<file path="config.mk">
export PLATFORM = ihp-sg13g2
export DESIGN_NAME = muldiv_sequencer
export DESIGN_NICKNAME = d
export VERILOG_FILES = /design/src/rtl/muldiv_pkg.sv /design/src/rtl/muldiv_step.sv /design/src/rtl/muldiv_sequencer.sv
export SDC_FILE = /design/constraint.sdc
export NUM_CORES = 1
export LEC_CHECK = 0
export BUFFER_PORTS_ARGS = -buffer_cell sg13g2_buf_4
export CAP_MARGIN = 5
export CORE_AREA = 18 18 333 273
export CTS_CLUSTER_SIZE = 6
export DETAILED_ROUTE_END_ITERATION = 8
export DIE_AREA = 0 0 351 291
export SLEW_MARGIN = 10
export SYNTH_ARGS = -nofsm -noshare
export SYNTH_HDL_FRONTEND = slang
export SYNTH_SLANG_ARGS = --single-unit
</file>
<file path="constraint.sdc">
create_clock -name i_clk -period 5.5 [get_ports i_clk]
set_input_delay 0.55 -clock i_clk [delete_from_list [all_inputs] [get_ports i_clk]]
set_output_delay 0.55 -clock i_clk [all_outputs]
set_load 0.1 [all_outputs]
</file>
<file path="src/rtl/muldiv_pkg.sv">
// Shared opcodes, FSM state type and decode helpers for the multiply/divide sequencer.
package muldiv_pkg;

  localparam logic [5:0] OP_MUL    = 6'b100111;
  localparam logic [5:0] OP_MULH   = 6'b101000;
  localparam logic [5:0] OP_MULHU  = 6'b101001;
  localparam logic [5:0] OP_MULHSU = 6'b101010;
  localparam logic [5:0] OP_DIV    = 6'b101011;
  localparam logic [5:0] OP_DIVU   = 6'b101100;
  localparam logic [5:0] OP_REM    = 6'b101101;
  localparam logic [5:0] OP_REMU   = 6'b101110;

  typedef enum logic [1:0] {
    ST_IDLE = 2'd0,
    ST_CALC = 2'd1,
    ST_FIN  = 2'd2
  } state_t;

  function automatic logic is_muldiv(input logic [5:0] op);
    logic r_hit;
    case (op)
      OP_MUL, OP_MULH, OP_MULHU, OP_MULHSU,
      OP_DIV, OP_DIVU, OP_REM, OP_REMU: r_hit = 1'b1;
      default:                          r_hit = 1'b0;
    endcase
    return r_hit;
  endfunction

  function automatic logic is_div_op(input logic [5:0] op);
    logic r_hit;
    case (op)
      OP_DIV, OP_DIVU, OP_REM, OP_REMU: r_hit = 1'b1;
      default:                          r_hit = 1'b0;
    endcase
    return r_hit;
  endfunction

endpackage

</file>
<file path="src/rtl/muldiv_step.sv">
// One radix-2 iteration: shift-add for multiply, subtract-restore for divide.
module muldiv_step
  import muldiv_pkg::*;
#(
  parameter int XLEN = 32
) (
  input  logic            i_is_div,
  input  logic [XLEN-1:0] i_hi,
  input  logic [XLEN-1:0] i_lo,
  input  logic [XLEN-1:0] i_operand,
  output logic [XLEN-1:0] o_hi,
  output logic [XLEN-1:0] o_lo
);

  logic [XLEN:0] w_sum;
  logic [XLEN:0] w_shift;
  logic [XLEN:0] w_diff;

  assign w_sum   = {1'b0, i_hi} + (i_lo[0] ? {1'b0, i_operand} : {(XLEN+1){1'b0}});
  assign w_shift = {i_hi, i_lo[XLEN-1]};
  // Partial remainder stays below the divisor, so bit XLEN of the difference is the borrow.
  assign w_diff  = w_shift - {1'b0, i_operand};

  always_comb begin
    o_hi = i_hi;
    o_lo = i_lo;
    if (i_is_div) begin
      if (!w_diff[XLEN]) begin
        o_hi = w_diff[XLEN-1:0];
        o_lo = {i_lo[XLEN-2:0], 1'b1};
      end else begin
        o_hi = w_shift[XLEN-1:0];
        o_lo = {i_lo[XLEN-2:0], 1'b0};
      end
    end else begin
      o_hi = w_sum[XLEN:1];
      o_lo = {w_sum[0], i_lo[XLEN-1:1]};
    end
  end

endmodule

</file>
<file path="src/rtl/muldiv_sequencer.sv">
// Iterative RV32M multiply/divide sequencer with pipeline stall handshake.
// Define MULDIV_FAST_MUL_EN for single-cycle multiplies; divides always iterate.
module muldiv_sequencer
  import muldiv_pkg::*;
#(
  parameter int XLEN = 32
) (
  input  logic            i_clk,
  input  logic            i_rst,
  input  logic            i_start,
  input  logic [5:0]      i_alu_control,
  input  logic [XLEN-1:0] i_a,
  input  logic [XLEN-1:0] i_b,
  input  logic            i_flush,
  output logic            o_stall,
  output logic            o_done,
  output logic [XLEN-1:0] o_result,
  output logic            o_busy
);

  localparam int CW = (XLEN > 1) ? $clog2(XLEN) : 1;

  state_t          r_state, w_next_state;
  logic [CW-1:0]   r_count;
  logic [5:0]      r_op;
  logic            r_is_div, r_neg_q, r_neg_r, r_done;
  logic [XLEN-1:0] r_hi, r_lo, r_operand, r_result;

  logic            w_accept, w_is_div, w_signed_a, w_signed_b, w_a_neg, w_b_neg;
  logic            w_div_zero, w_overflow, w_bypass, w_is_rem_in, w_last;
  logic [XLEN-1:0] w_mag_a, w_mag_b, w_hi, w_lo;
  logic [XLEN-1:0] w_calc_result, w_bypass_result, w_fast_result, w_quot, w_rem;
  logic [2*XLEN-1:0] w_prod;

  assign w_accept    = (r_state == ST_IDLE) & i_start & is_muldiv(i_alu_control);
  assign w_is_div    = is_div_op(i_alu_control);
  assign w_is_rem_in = (i_alu_control == OP_REM) | (i_alu_control == OP_REMU);
  assign w_a_neg     = w_signed_a & i_a[XLEN-1];
  assign w_b_neg     = w_signed_b & i_b[XLEN-1];
  assign w_mag_a     = w_a_neg ? -i_a : i_a;
  assign w_mag_b     = w_b_neg ? -i_b : i_b;
  assign w_div_zero  = w_is_div & (i_b == {XLEN{1'b0}});
  assign w_overflow  = ((i_alu_control == OP_DIV) | (i_alu_control == OP_REM)) &
                       (i_a == {1'b1, {(XLEN-1){1'b0}}}) & (i_b == {XLEN{1'b1}});
  assign w_last      = (r_count == CW'(XLEN-1));

  always_comb begin
    w_signed_a = 1'b0;
    w_signed_b = 1'b0;
    case (i_alu_control)
      OP_MUL, OP_MULH, OP_DIV, OP_REM: begin
        w_signed_a = 1'b1;
        w_signed_b = 1'b1;
      end
      OP_MULHSU: w_signed_a = 1'b1;
      default: begin
        w_signed_a = 1'b0;
        w_signed_b = 1'b0;
      end
    endcase
  end

`ifdef MULDIV_FAST_MUL_EN
  logic [2*XLEN-1:0] w_fast_raw, w_fast_prod;
  assign w_fast_raw    = {{XLEN{1'b0}}, w_mag_a} * {{XLEN{1'b0}}, w_mag_b};
  assign w_fast_prod   = (w_a_neg ^ w_b_neg) ? -w_fast_raw : w_fast_raw;
  assign w_fast_result = (i_alu_control == OP_MUL) ? w_fast_prod[XLEN-1:0]
                                                   : w_fast_prod[2*XLEN-1:XLEN];
  assign w_bypass      = w_div_zero | w_overflow | ~w_is_div;
`else
  assign w_fast_result = {XLEN{1'b0}};
  assign w_bypass      = w_div_zero | w_overflow;
`endif

  always_comb begin
    if (w_div_zero) begin
      w_bypass_result = w_is_rem_in ? i_a : {XLEN{1'b1}};
    end else if (w_overflow) begin
      w_bypass_result = w_is_rem_in ? {XLEN{1'b0}} : i_a;
    end else begin
      w_bypass_result = w_fast_result;
    end
  end

  muldiv_step #(.XLEN(XLEN)) u_step (
    .i_is_div (r_is_div),
    .i_hi     (r_hi),
    .i_lo     (r_lo),
    .i_operand(r_operand),
    .o_hi     (w_hi),
    .o_lo     (w_lo)
  );

  // Sign fix-up applied to the final iteration's outputs as FIN is entered.
  assign w_prod = r_neg_q ? -{w_hi, w_lo} : {w_hi, w_lo};
  assign w_quot = r_neg_q ? -w_lo : w_lo;
  assign w_rem  = r_neg_r ? -w_hi : w_hi;

  always_comb begin
    case (r_op)
      OP_MUL:                      w_calc_result = w_prod[XLEN-1:0];
      OP_MULH, OP_MULHU, OP_MULHSU: w_calc_result = w_prod[2*XLEN-1:XLEN];
      OP_DIV, OP_DIVU:             w_calc_result = w_quot;
      OP_REM, OP_REMU:             w_calc_result = w_rem;
      default:                     w_calc_result = {XLEN{1'b0}};
    endcase
  end

  always_ff @(posedge i_clk) begin
    if (i_rst) begin
      r_state <= ST_IDLE;
    end else begin
      r_state <= w_next_state;
    end
  end

  always_comb begin
    w_next_state = r_state;
    if (i_flush) begin
      w_next_state = ST_IDLE;
    end else begin
      case (r_state)
        ST_IDLE: begin
          if (w_accept) begin
            w_next_state = w_bypass ? ST_FIN : ST_CALC;
          end else begin
            w_next_state = ST_IDLE;
          end
        end
        ST_CALC: w_next_state = w_last ? ST_FIN : ST_CALC;
        ST_FIN:  w_next_state = ST_IDLE;
        default: w_next_state = ST_IDLE;
      endcase
    end
  end

  always_comb begin
    o_stall = w_accept | (r_state == ST_CALC);
    o_busy  = (r_state != ST_IDLE);
  end

  always_ff @(posedge i_clk) begin
    if (i_rst) begin
      r_count   <= {CW{1'b0}};
      r_op      <= 6'd0;
      r_is_div  <= 1'b0;
      r_neg_q   <= 1'b0;
      r_neg_r   <= 1'b0;
      r_hi      <= {XLEN{1'b0}};
      r_lo      <= {XLEN{1'b0}};
      r_operand <= {XLEN{1'b0}};
    end else if (i_flush) begin
      r_count <= {CW{1'b0}};
    end else if (w_accept) begin
      r_count   <= {CW{1'b0}};
      r_op      <= i_alu_control;
      r_is_div  <= w_is_div;
      r_neg_q   <= w_a_neg ^ w_b_neg;
      r_neg_r   <= w_a_neg;
      r_hi      <= {XLEN{1'b0}};
      r_lo      <= w_is_div ? w_mag_a : w_mag_b;
      r_operand <= w_is_div ? w_mag_b : w_mag_a;
    end else if (r_state == ST_CALC) begin
      r_count <= w_last ? {CW{1'b0}} : r_count + CW'(1);
      r_hi    <= w_hi;
      r_lo    <= w_lo;
    end
  end

  always_ff @(posedge i_clk) begin
    if (i_rst) begin
      r_done   <= 1'b0;
      r_result <= {XLEN{1'b0}};
    end else begin
      r_done <= (w_next_state == ST_FIN);
      if (w_next_state == ST_FIN) begin
        r_result <= (r_state == ST_IDLE) ? w_bypass_result : w_calc_result;
      end
    end
  end

  assign o_done   = r_done;
  assign o_result = r_result;

endmodule

</file>
==> impl_metrics.py, run 1 <==
metrics = {
    "worst_setup_path": {
        "worstSetupStartpointType": "flip-flop",
        "setup.worst_path.start": "r_operand[6]$_SDFFE_PP0P_",
        "worst-setup-path-type": "reg -> reg",
        "reg2reg_from": "r_operand[6]$_SDFFE_PP0P_",
        "path_cells": "buf_1 -> nor2b_1 -> a21o_1 -> or4_1 -> a221oi_1 -> o21ai_1 -> a221oi_1 -> or4_1 -> nand4_1 -> a221oi_1 -> nand4_1 -> nor2_1 -> buf_1 -> nand4_1 -> nor2_1 -> a21oi_1 -> mux2_1 -> or3_1",
        "crit_buf_inv": 2,
        "r2r.worst_path.cells": 18,
        "crit_path_end_kind": "flip-flop",
        "cp_max_fo": 8,
        "arrival_ps": 4590,
        "critPathTopFamily": "compound AO/OA/AOI/OAI gates",
        "worstPathRequired_ps": 5680,
        "r2r_slack_ps": 1080,
        "cp_slowest_cell": "a221oi_1",
        "cp.depth": 18,
        "rr_endpoint": "o_result[30]$_SDFFE_PP0P_",
        "max_stage_delay_ps": 430,
        "crit_path_end": "o_result[30]$_SDFFE_PP0P_",
    },
    "place": {
        "place.gp.congestion": 0.600,
        "preCtsSetupSlack_ps": 1020,
        "hpwl_mm": 89.0,
        "io_buffers": 108,
    },
    "cts": {
        "hold_buffers": 0,
        "tritoncts": "built",
        "htree_levels": 5,
        "clock_sink_count": 144,
        "cts_buffer_depth": 3,
        "cts_buffers": 49,
        "postCtsSetupBuffers": 0,
        "cts_resized": 0,
        "path_clk_slew_ps": 20,
        "root_buffer": "buf_16",
        "insertion_delay_ps": 300,
    },
    "timing": {
        "holdWs_ps": 283,
        "slew_violations": 0,
        "finClkSkew_ps": 8.18,
        "final-setup-viol-count": 0,
        "drv_fanout": 1,
        "fin_crit_ps": 4420,
        "rsz0062_at_grt": "false",
        "worst_pin_slew_ps": 779,
        "hold_violations": 0,
        "setup_tns_ps": 0,
        "fin_ws_ps": 1080,
        "layout_worst_path_cycle_share": 0.803,
        "max_freq_mhz": 226,
        "relSlewSlack": 0.689,
    },
    "die": {
        "die-area_um2": 102000,
        "die_w_um": 351,
        "tap_cells": 0,
        "start_util": 0.444,
        "die_y_um": 291,
        "core_area_um2": 79600,
        "ios": 109,
        "fp-row-count": 67,
    },
    "synth": {
        "synth_top_cell_area_share": 0.199,
        "synthTopCellsByArea": "dfrbpq_1 (20%), nand2_1 (8.2%), o21ai_1 (7.1%), xnor2_1 (6.1%), a21oi_1 (5.7%)",
        "syn_inst": 3054,
        "ys_warn_count": 1,
        "dominantRegCellSynth": "dfrbpq_1",
        "yosysSeqAreaShare": 0.199,
        "yosysUniqueCellTypes": 40,
        "ys_ff_latch": 144,
        "yosysMostFrequentCell": "nand2_1",
        "yosys.area.top_type": "dfrbpq_1",
        "avgSynthCellArea_um2": 11.6,
        "ys_top_cells_by_count": "nand2_1 (402), o21ai_1 (278), nor2_1 (275)",
        "synth_area_um2": 35400,
    },
    "grt": {
        "grt_pass1_wl_mm": 157,
        "overflow": 0,
        "grtUsageTotal": 0.131,
        "grt_pass1_vias": 21900,
        "antenna_found_initial": 0,
        "grt_start_max_net_pins": 17,
    },
    "run": {
        "cap_viol_max_count": 0,
    },
    "routing": {
        "drc_errors": 0,
        "drt_iter0_markers": 2064,
        "wl_metal4_mm": 6.40,
        "dr.pass1.iters": 5,
        "antenna_left": 0,
        "wl_metal2_mm": 45.3,
        "top_layer_used": "Metal5",
        "routed_via_density": 7.01,
        "drt-total-wl_mm": 106,
        "routedWlPerCell_um": 32.9,
        "via_count": 22600,
        "metal3_length_mm": 52.4,
    },
    "power_and_ir_drop": {
        "power_density_nw_per_um2": 96.0,
        "peakVddDrop_uv": 4060,
        "p_leak_uw": 2.74,
    },
    "cells_and_area": {
        "drive_gt1_frac": 0.0642,
        "multi_input_area_um2": 23900,
        "nFillCells": 4949,
        "regArea_um2": 7050,
        "final_nets": 3284,
        "syn_to_final_growth_pct": 8.54,
        "num_antenna_cells": 0,
    },
    "outcome": {
        "run_status": "finished, violations left",
        "failed_checks": "fanout limit",
    },
    "hold_path": {
        "hold_start": "r_op[4]$_SDFFE_PP0P_",
        "hold_class": "reg -> reg",
    },
}
-- routing by layer --
layer / up-vias / track usage
Metal5: - / 0.00620
Metal4: 101 / 0.00526
Metal3: 1170 / 0.241
Metal2: 10600 / 0.275
Metal1: 10700 / -
-- worst min path at each step --
stage / endpoint / slack, ps / cells after the start
floorplan: r_op[4]$_SDFFE_PP0P_ / 250 / 2
global placement: o_result[27]$_SDFFE_PP0P_ / 270 / 2
detailed placement: r_op[4]$_SDFFE_PP0P_ / 280 / 2
CTS: r_op[4]$_SDFFE_PP0P_ / 280 / 2
global route: o_result[23]$_SDFFE_PP0P_ / 300 / 2
finish: r_op[4]$_SDFFE_PP0P_ / 280 / 2
-- placed cells by master (no fill, tap or decap), types with 3 or more instances in the layout --
cell type  Yosys  final
tiehi          1    144
o21ai_1      278    278
nor2_1       275    275
nand2_1      402    402
nor3_2        10     10
nor2_2         3      3
nand3_1      131    131
or2_1         57     57
or4_1         25     25
dfrbpq_1     144    144
xor2_1        74     74
a21oi_1      222    222
inv_1         91    107
nor2b_1       51     51
nor2b_2        3      3
mux2_1        29     29
nor4_2        15     15
and4_1        17     17
buf_16         0     49
buf_1        263    275
nand3b_1      23     23
and3_1        21     21
and2_1        61     61
a21oi_2        6      6
nor4_1        50     50
buf_4         58    108
nand2b_1      87     87
nand4_1       52     52
nand2_2        5      5
a221oi_1     108    108
or3_1         26     26
a22oi_1       65     65
a21o_1        60     60
nor3_1        85     85
nand2b_2       4      4
xnor2_1      148    148
-- through the flow --
stage,cell area [um2],total power (uW),instances,utilization
5_1_grt,38400,3770,3224,0.482
3_5_place_dp,36100,1860,3159,0.453
4_1_cts,38400,3660,3224,0.482
6_report,38400,3680,3224,0.482
3_3_place_gp,36100,1860,3159,0.453
2_1_floorplan,36400,1770,3197,-
-- cell families (layout without fill, tap and decap cells) --
group                     after synthesis  after routing  share of synthesized area
and+or+nand+nor                      1404           1404                      0.353
other                                   1            144                   0.000205
DFF                                   144            144                      0.199
AOI/OAI and AO/OA                     739            739                      0.216
xor gates and xnor gates              222            222                     0.0911
buffers and inverters                 515            542                      0.125
muxes                                  29             29                     0.0149
-- worst reg2reg max path: stages (launching register included) --
cell	delay (ps)
dfrbpq_1	210
buf_1	180
nor2b_1	80
a21o_1	140
or4_1	200
a221oi_1	430
o21ai_1	370
a221oi_1	420
or4_1	190
nand4_1	170
a221oi_1	390
nand4_1	330
nor2_1	130
buf_1	210
nand4_1	340
nor2_1	140
a21oi_1	110
mux2_1	150
or3_1	120
-- registers in the layout, indices dropped and copies added, names as in the netlist --
signal and flops:
r_neg_r 1, r_op 6, r_hi 32, r_lo 32
r_is_div 1, r_count 5, o_result 32, r_neg_q 1
r_state 2, r_operand 32
-- final cells by class --
cell class	instances	share of cell area
clock buffer	49	0.0579
clock inverter	16	0.00227
inverter	94	0.0137
multi-input combinational	2394	0.622
sequential	144	0.184
tie	144	0.0272
timing repair buffer	383	0.0928
-- report_power, final --
part / internal, uW / total (uW) / switching, uW
sequential: 1430 / 1440 / 7.09
clock: 1300 / 1810 / 508
combinational: 147 / 437 / 289
total: 2880 / 3680 / 804
Power figures use the tool's default switching activity.
==> run 2: changes to the inputs <==
Clock period 5.5 ns to 4.3 ns, I/O delays scaled along.
==> impl_metrics.py, run 2 (synthesis gave the netlist of run 1 again) <==
metrics = {
    "outcome": {
        "run_status": "finished, violations left",
        "failed_checks": "fanout limit",
    },
    "timing": {
        "relSlewSlack": 0.742,
        "max_freq_mhz": 241,
        "slew_violations": 0,
        "hold_violations": 0,
        "worst_pin_slew_ps": 647,
        "setup_tns_ps": 0,
        "drv_fanout": 1,
        "layout_worst_path_cycle_share": 0.965,
        "final-setup-viol-count": 0,
        "rsz0062_at_grt": "false",
        "holdWs_ps": 283,
        "fin_ws_ps": 148,
        "finClkSkew_ps": 18.2,
        "fin_crit_ps": 4150,
    },
    "cells_and_area": {
        "finish.utilization": 0.488,
        "syn_to_final_growth_pct": 9.76,
        "final_cell_mix": "nand2_1 (402), buf_1 (313), o21ai_1 (278), nor2_1 (275), a21oi_1 (222)",
        "drive_gt1_frac": 0.0666,
        "finalNonFillerCells": 3273,
        "num_antenna_cells": 0,
        "nFillCells": 4917,
        "layout_commonest_cell": "nand2_1",
        "final_nets": 3333,
    },
    "power_and_ir_drop": {
        "p_leak_uw": 2.71,
        "peakVddDrop_uv": 4450,
        "power_density_nw_per_um2": 122,
    },
    "cts": {
        "cts_buffers": 49,
        "insertion_delay_ps": 310,
        "path_clk_slew_ps": 20,
        "cts_buffer_depth": 3,
        "postCtsSetupBuffers": 0,
        "tritoncts": "built",
        "cts_resized": 0,
        "htree_levels": 5,
        "hold_buffers": 0,
        "clock_sink_count": 144,
        "root_buffer": "buf_16",
    },
    "die": {
        "start_util": 0.444,
        "die_w_um": 351,
        "die_y_um": 291,
        "core_area_um2": 79600,
        "tap_cells": 0,
        "die-area_um2": 102000,
        "fp-row-count": 67,
        "ios": 109,
    },
    "grt": {
        "grt_start_max_net_pins": 17,
        "grt_pass1_wl_mm": 157,
        "overflow": 0,
        "grt_pass1_vias": 22000,
        "antenna_found_initial": 0,
        "grtUsageTotal": 0.132,
    },
    "worst_setup_path": {
        "cp_slowest_cell": "a221oi_1",
        "worstSetupStartpointType": "flip-flop",
        "crit_path_end": "o_result[12]$_SDFFE_PP0P_",
        "r2r.worst_path.cells": 18,
        "setup.worst_path.start": "r_hi[10]$_SDFFE_PP0P_",
        "path_cells": "buf_1 -> inv_1 -> a221oi_1 -> or2_1 -> or4_1 -> and3_2 -> buf_1 -> nor3_2 -> nor3_2 -> a221oi_1 -> or4_1 -> nor4_2 -> buf_1 -> a21oi_1 -> xnor2_1 -> nand2_1 -> a221oi_1 -> a21o_1",
        "r2r_slack_ps": 150,
        "max_stage_delay_ps": 370,
        "worst-setup-path-type": "reg -> reg",
        "crit_path_end_kind": "flip-flop",
        "worstPathRequired_ps": 4480,
        "reg2reg_from": "r_hi[10]$_SDFFE_PP0P_",
        "arrival_ps": 4330,
        "rr_endpoint": "o_result[12]$_SDFFE_PP0P_",
        "cp_max_fo": 8,
    },
    "routing": {
        "dr.pass1.iters": 5,
        "antenna_left": 0,
        "routed_via_density": 6.92,
        "drt-total-wl_mm": 106,
        "routedWlPerCell_um": 32.5,
        "drc_errors": 0,
        "drt_iter0_markers": 1920,
        "via_count": 22600,
    },
    "place": {
        "place.gp.congestion": 0.567,
        "hpwl_mm": 88.7,
        "dp.cells": 3188,
        "preCtsSetupSlack_ps": 117,
        "io_buffers": 108,
    },
    "hold_path": {
        "hold_class": "reg -> reg",
    },
    "run": {
        "cap_viol_max_count": 0,
    },
}
run 2: cell count changes in the layout (fill, tap and decap cells not counted):
cell / delta
buf_1: +38
buf_4: +2
buf_2: +6
buf_8: +3
run 2: layer usage:
metal,global-route usage,up-vias,wire (um)
Metal4,0.00814,48,7090
Metal5,0.00466,-,1240
Metal3,0.243,1121,53100
Metal1,-,10800,-
Metal2,0.275,10700,45000
run 2: per-stage QoR:
step	cell area (um2)	power (uW)
floorplan	36400	2260
global placement	36300	2390
detailed placement	36300	2400
CTS	38600	4710
global route	38800	4860
finish	38800	4750
run 2: power breakdown:
group	total (uW)	switching (uW)	internal (uW)
Sequential	1840	8.31	1830
Clock	2330	662	1660
Combinational	579	373	206
run 2: how the worst min path moves through the flow:
stage | start | end | slack (ps) | cells after the start
after detailed placement | r_op[4]$_SDFFE_PP0P_ | r_op[4]$_SDFFE_PP0P_ | 270 | 2
after global routing | i_alu_control[3] | r_op[3]$_SDFFE_PP0P_ | 280 | 3
after CTS | r_op[4]$_SDFFE_PP0P_ | r_op[4]$_SDFFE_PP0P_ | 280 | 2
after global placement | r_op[4]$_SDFFE_PP0P_ | r_op[4]$_SDFFE_PP0P_ | 270 | 2
final | r_op[4]$_SDFFE_PP0P_ | r_op[4]$_SDFFE_PP0P_ | 280 | 2
after floorplan | r_op[4]$_SDFFE_PP0P_ | r_op[4]$_SDFFE_PP0P_ | 250 | 2
run 2: critical path, delay by kind of cell, from the launching register on:
| family | cells | cell delay [ps] |
|---|---|---|
| AOI/OAI and AO/OA | 5 | 1290 |
| xor gates and xnor gates | 1 | 90 |
| and+or+nand+nor | 8 | 1780 |
| DFF | 1 | 180 |
| buffers and inverters | 4 | 680 |
run 2: layout make-up:
class	count	area, um2	area share
clock inverter	16	87.1	0.00224
timing repair buffer	432	3990	0.103
sequential	144	7050	0.182
tie	144	1050	0.0269
multi-input combinational	2394	23900	0.616
inverter	94	524	0.0135
clock buffer	49	2220	0.0572
==> run 3: changes to the inputs <==
Settings changed: CELL_PAD_IN_SITES_DETAIL_PLACEMENT set to 0, CELL_PAD_IN_SITES_GLOBAL_PLACEMENT set to 1, CORE_AREA 18 18 333 273 to 35 35 350 290, DIE_AREA 0 0 351 291 to 0 0 385 325, PLACE_DENSITY_LB_ADDON set to 0.1.
==> impl_metrics.py, run 3 (synthesis gave the netlist of run 1 again) <==
metrics = {
    "outcome": {
        "run_status": "finished, violations left",
        "failed_checks": "fanout limit",
    },
    "die": {
        "die_w_um": 385,
        "tap_cells": 0,
        "start_util": 0.450,
        "core_area_um2": 78600,
        "die-area_um2": 125000,
        "fp-row-count": 66,
        "die_y_um": 325,
        "ios": 109,
    },
    "worst_setup_path": {
        "cp_max_fo": 8,
        "cp_slowest_cell": "a221oi_1",
        "worst-setup-path-type": "reg -> reg",
        "worstSetupStartpointType": "flip-flop",
        "crit_path_end_kind": "flip-flop",
        "reg2reg_from": "r_hi[13]$_SDFFE_PP0P_",
        "setup.worst_path.start": "r_hi[13]$_SDFFE_PP0P_",
        "worstPathRequired_ps": 4480,
        "path_cells": "buf_1 -> nor2b_1 -> nor3_1 -> a221oi_1 -> nor2_1 -> or4_1 -> and3_2 -> buf_1 -> o21ai_1 -> a21oi_2 -> a221oi_1 -> or4_1 -> nor4_2 -> buf_1 -> a21oi_1 -> xnor2_1 -> nand2_1 -> a221oi_1 -> a21o_1",
        "arrival_ps": 4230,
        "max_stage_delay_ps": 470,
    },
    "cts": {
        "cts_buffers": 49,
        "cts_buffer_depth": 3,
        "tritoncts": "built",
        "root_buffer": "buf_16",
        "path_clk_slew_ps": 20,
        "insertion_delay_ps": 300,
        "clock_sink_count": 144,
        "htree_levels": 5,
    },
    "timing": {
        "fin_crit_ps": 4050,
        "setup_tns_ps": 0,
        "rsz0062_at_grt": "false",
        "relSlewSlack": 0.674,
        "layout_worst_path_cycle_share": 0.942,
        "worst_pin_slew_ps": 818,
        "finClkSkew_ps": 10.7,
        "final-setup-viol-count": 0,
        "fin_ws_ps": 251,
        "slew_violations": 0,
        "hold_violations": 0,
        "max_freq_mhz": 247,
        "drv_fanout": 1,
    },
    "routing": {
        "wl_metal4_mm": 5.31,
        "metal3_length_mm": 57.3,
        "drt-total-wl_mm": 114,
        "wl_metal2_mm": 49.6,
        "routed_via_density": 6.84,
        "antenna_left": 0,
        "dr.pass1.iters": 5,
        "drc_errors": 0,
        "routedWlPerCell_um": 34.7,
        "drt_iter0_markers": 1525,
        "via_count": 22400,
    },
    "power_and_ir_drop": {
        "peakVddDrop_uv": 4440,
        "p_leak_uw": 2.63,
        "p_total_uw": 4730,
        "power_density_nw_per_um2": 122,
    },
    "cells_and_area": {
        "multi_input_area_um2": 23900,
        "drive_gt1_frac": 0.0650,
        "layout_commonest_cell": "nand2_1",
        "syn_to_final_growth_pct": 9.64,
        "final_cell_mix": "nand2_1 (402), buf_1 (321), o21ai_1 (278), nor2_1 (274), a21oi_1 (222)",
        "regArea_um2": 7050,
        "finish.utilization": 0.494,
        "final_nets": 3335,
        "nFillCells": 4962,
        "num_antenna_cells": 0,
    },
    "place": {
        "hpwl_mm": 96.3,
        "io_buffers": 108,
        "place.gp.congestion": 0.577,
        "preCtsSetupSlack_ps": 178,
    },
    "grt": {
        "grt_pass1_wl_mm": 165,
        "grt_start_max_net_pins": 17,
        "antenna_found_initial": 0,
        "grtUsageTotal": 0.114,
        "grt_pass1_vias": 22100,
        "overflow": 0,
    },
    "hold_path": {
        "hold_start": "r_op[4]$_SDFFE_PP0P_",
        "hold_class": "reg -> reg",
    },
    "run": {
        "cap_viol_max_count": 0,
    },
}
run 3: what timing repair did:
item | in CTS | in global routing
gates resized for setup | 0 | 1
hold buffers | 0 | 0
setup buffers | 0 | 13
endpoints found under the setup margin | 0 | 17
run 3: final cells by class:
class	instances	share of cell area
tie	144	0.0269
multi-input combinational	2394	0.616
inverter	94	0.0135
clock inverter	16	0.00225
timing repair buffer	434	0.102
clock buffer	49	0.0573
sequential	144	0.182
run 3: worst paths after layout:
kind	endpoint	slack, ps	cells after the start
worst max-delay path	o_result[12]$_SDFFE_PP0P_	250	19
worst min-delay path	r_op[4]$_SDFFE_PP0P_	270	2
worst max register to register	o_result[12]$_SDFFE_PP0P_	250	19
worst min register to register	r_op[4]$_SDFFE_PP0P_	270	2
run 3: layer usage:
metal / vias to the layer above / GRT usage / part of all wire
Metal1: 10800 / - / -
Metal2: 10600 / 0.237 / 0.44
Metal3: 890 / 0.213 / 0.50
Metal4: 79 / 0.00385 / 0.047
Metal5: - / 0.00340 / 0.013
run 3: critical path, delay by kind of cell (launching register included):
family	cells	cell delay, ps
xor gates and xnor gates	1	130
DFF	1	290
buffers and inverters	3	470
AOI/OAI and AO/OA	7	1850
and+or+nand+nor	8	1180
run 3: report_power, final:
part	switching, uW	internal, uW	total [uW]
clock network	653	1660	2320
logic	373	198	571
registers	8.70	1830	1840
run 3: per-stage QoR:
stage                     instance area, um2  hold slack [ps]  std cells
after floorplan                        36400              255       3197
after global placement                 36400              268       3197
after detailed placement               36400              266       3197
after CTS                              38700              256       3262
after global routing                   38800              281       3275
final                                  38800              271       3275
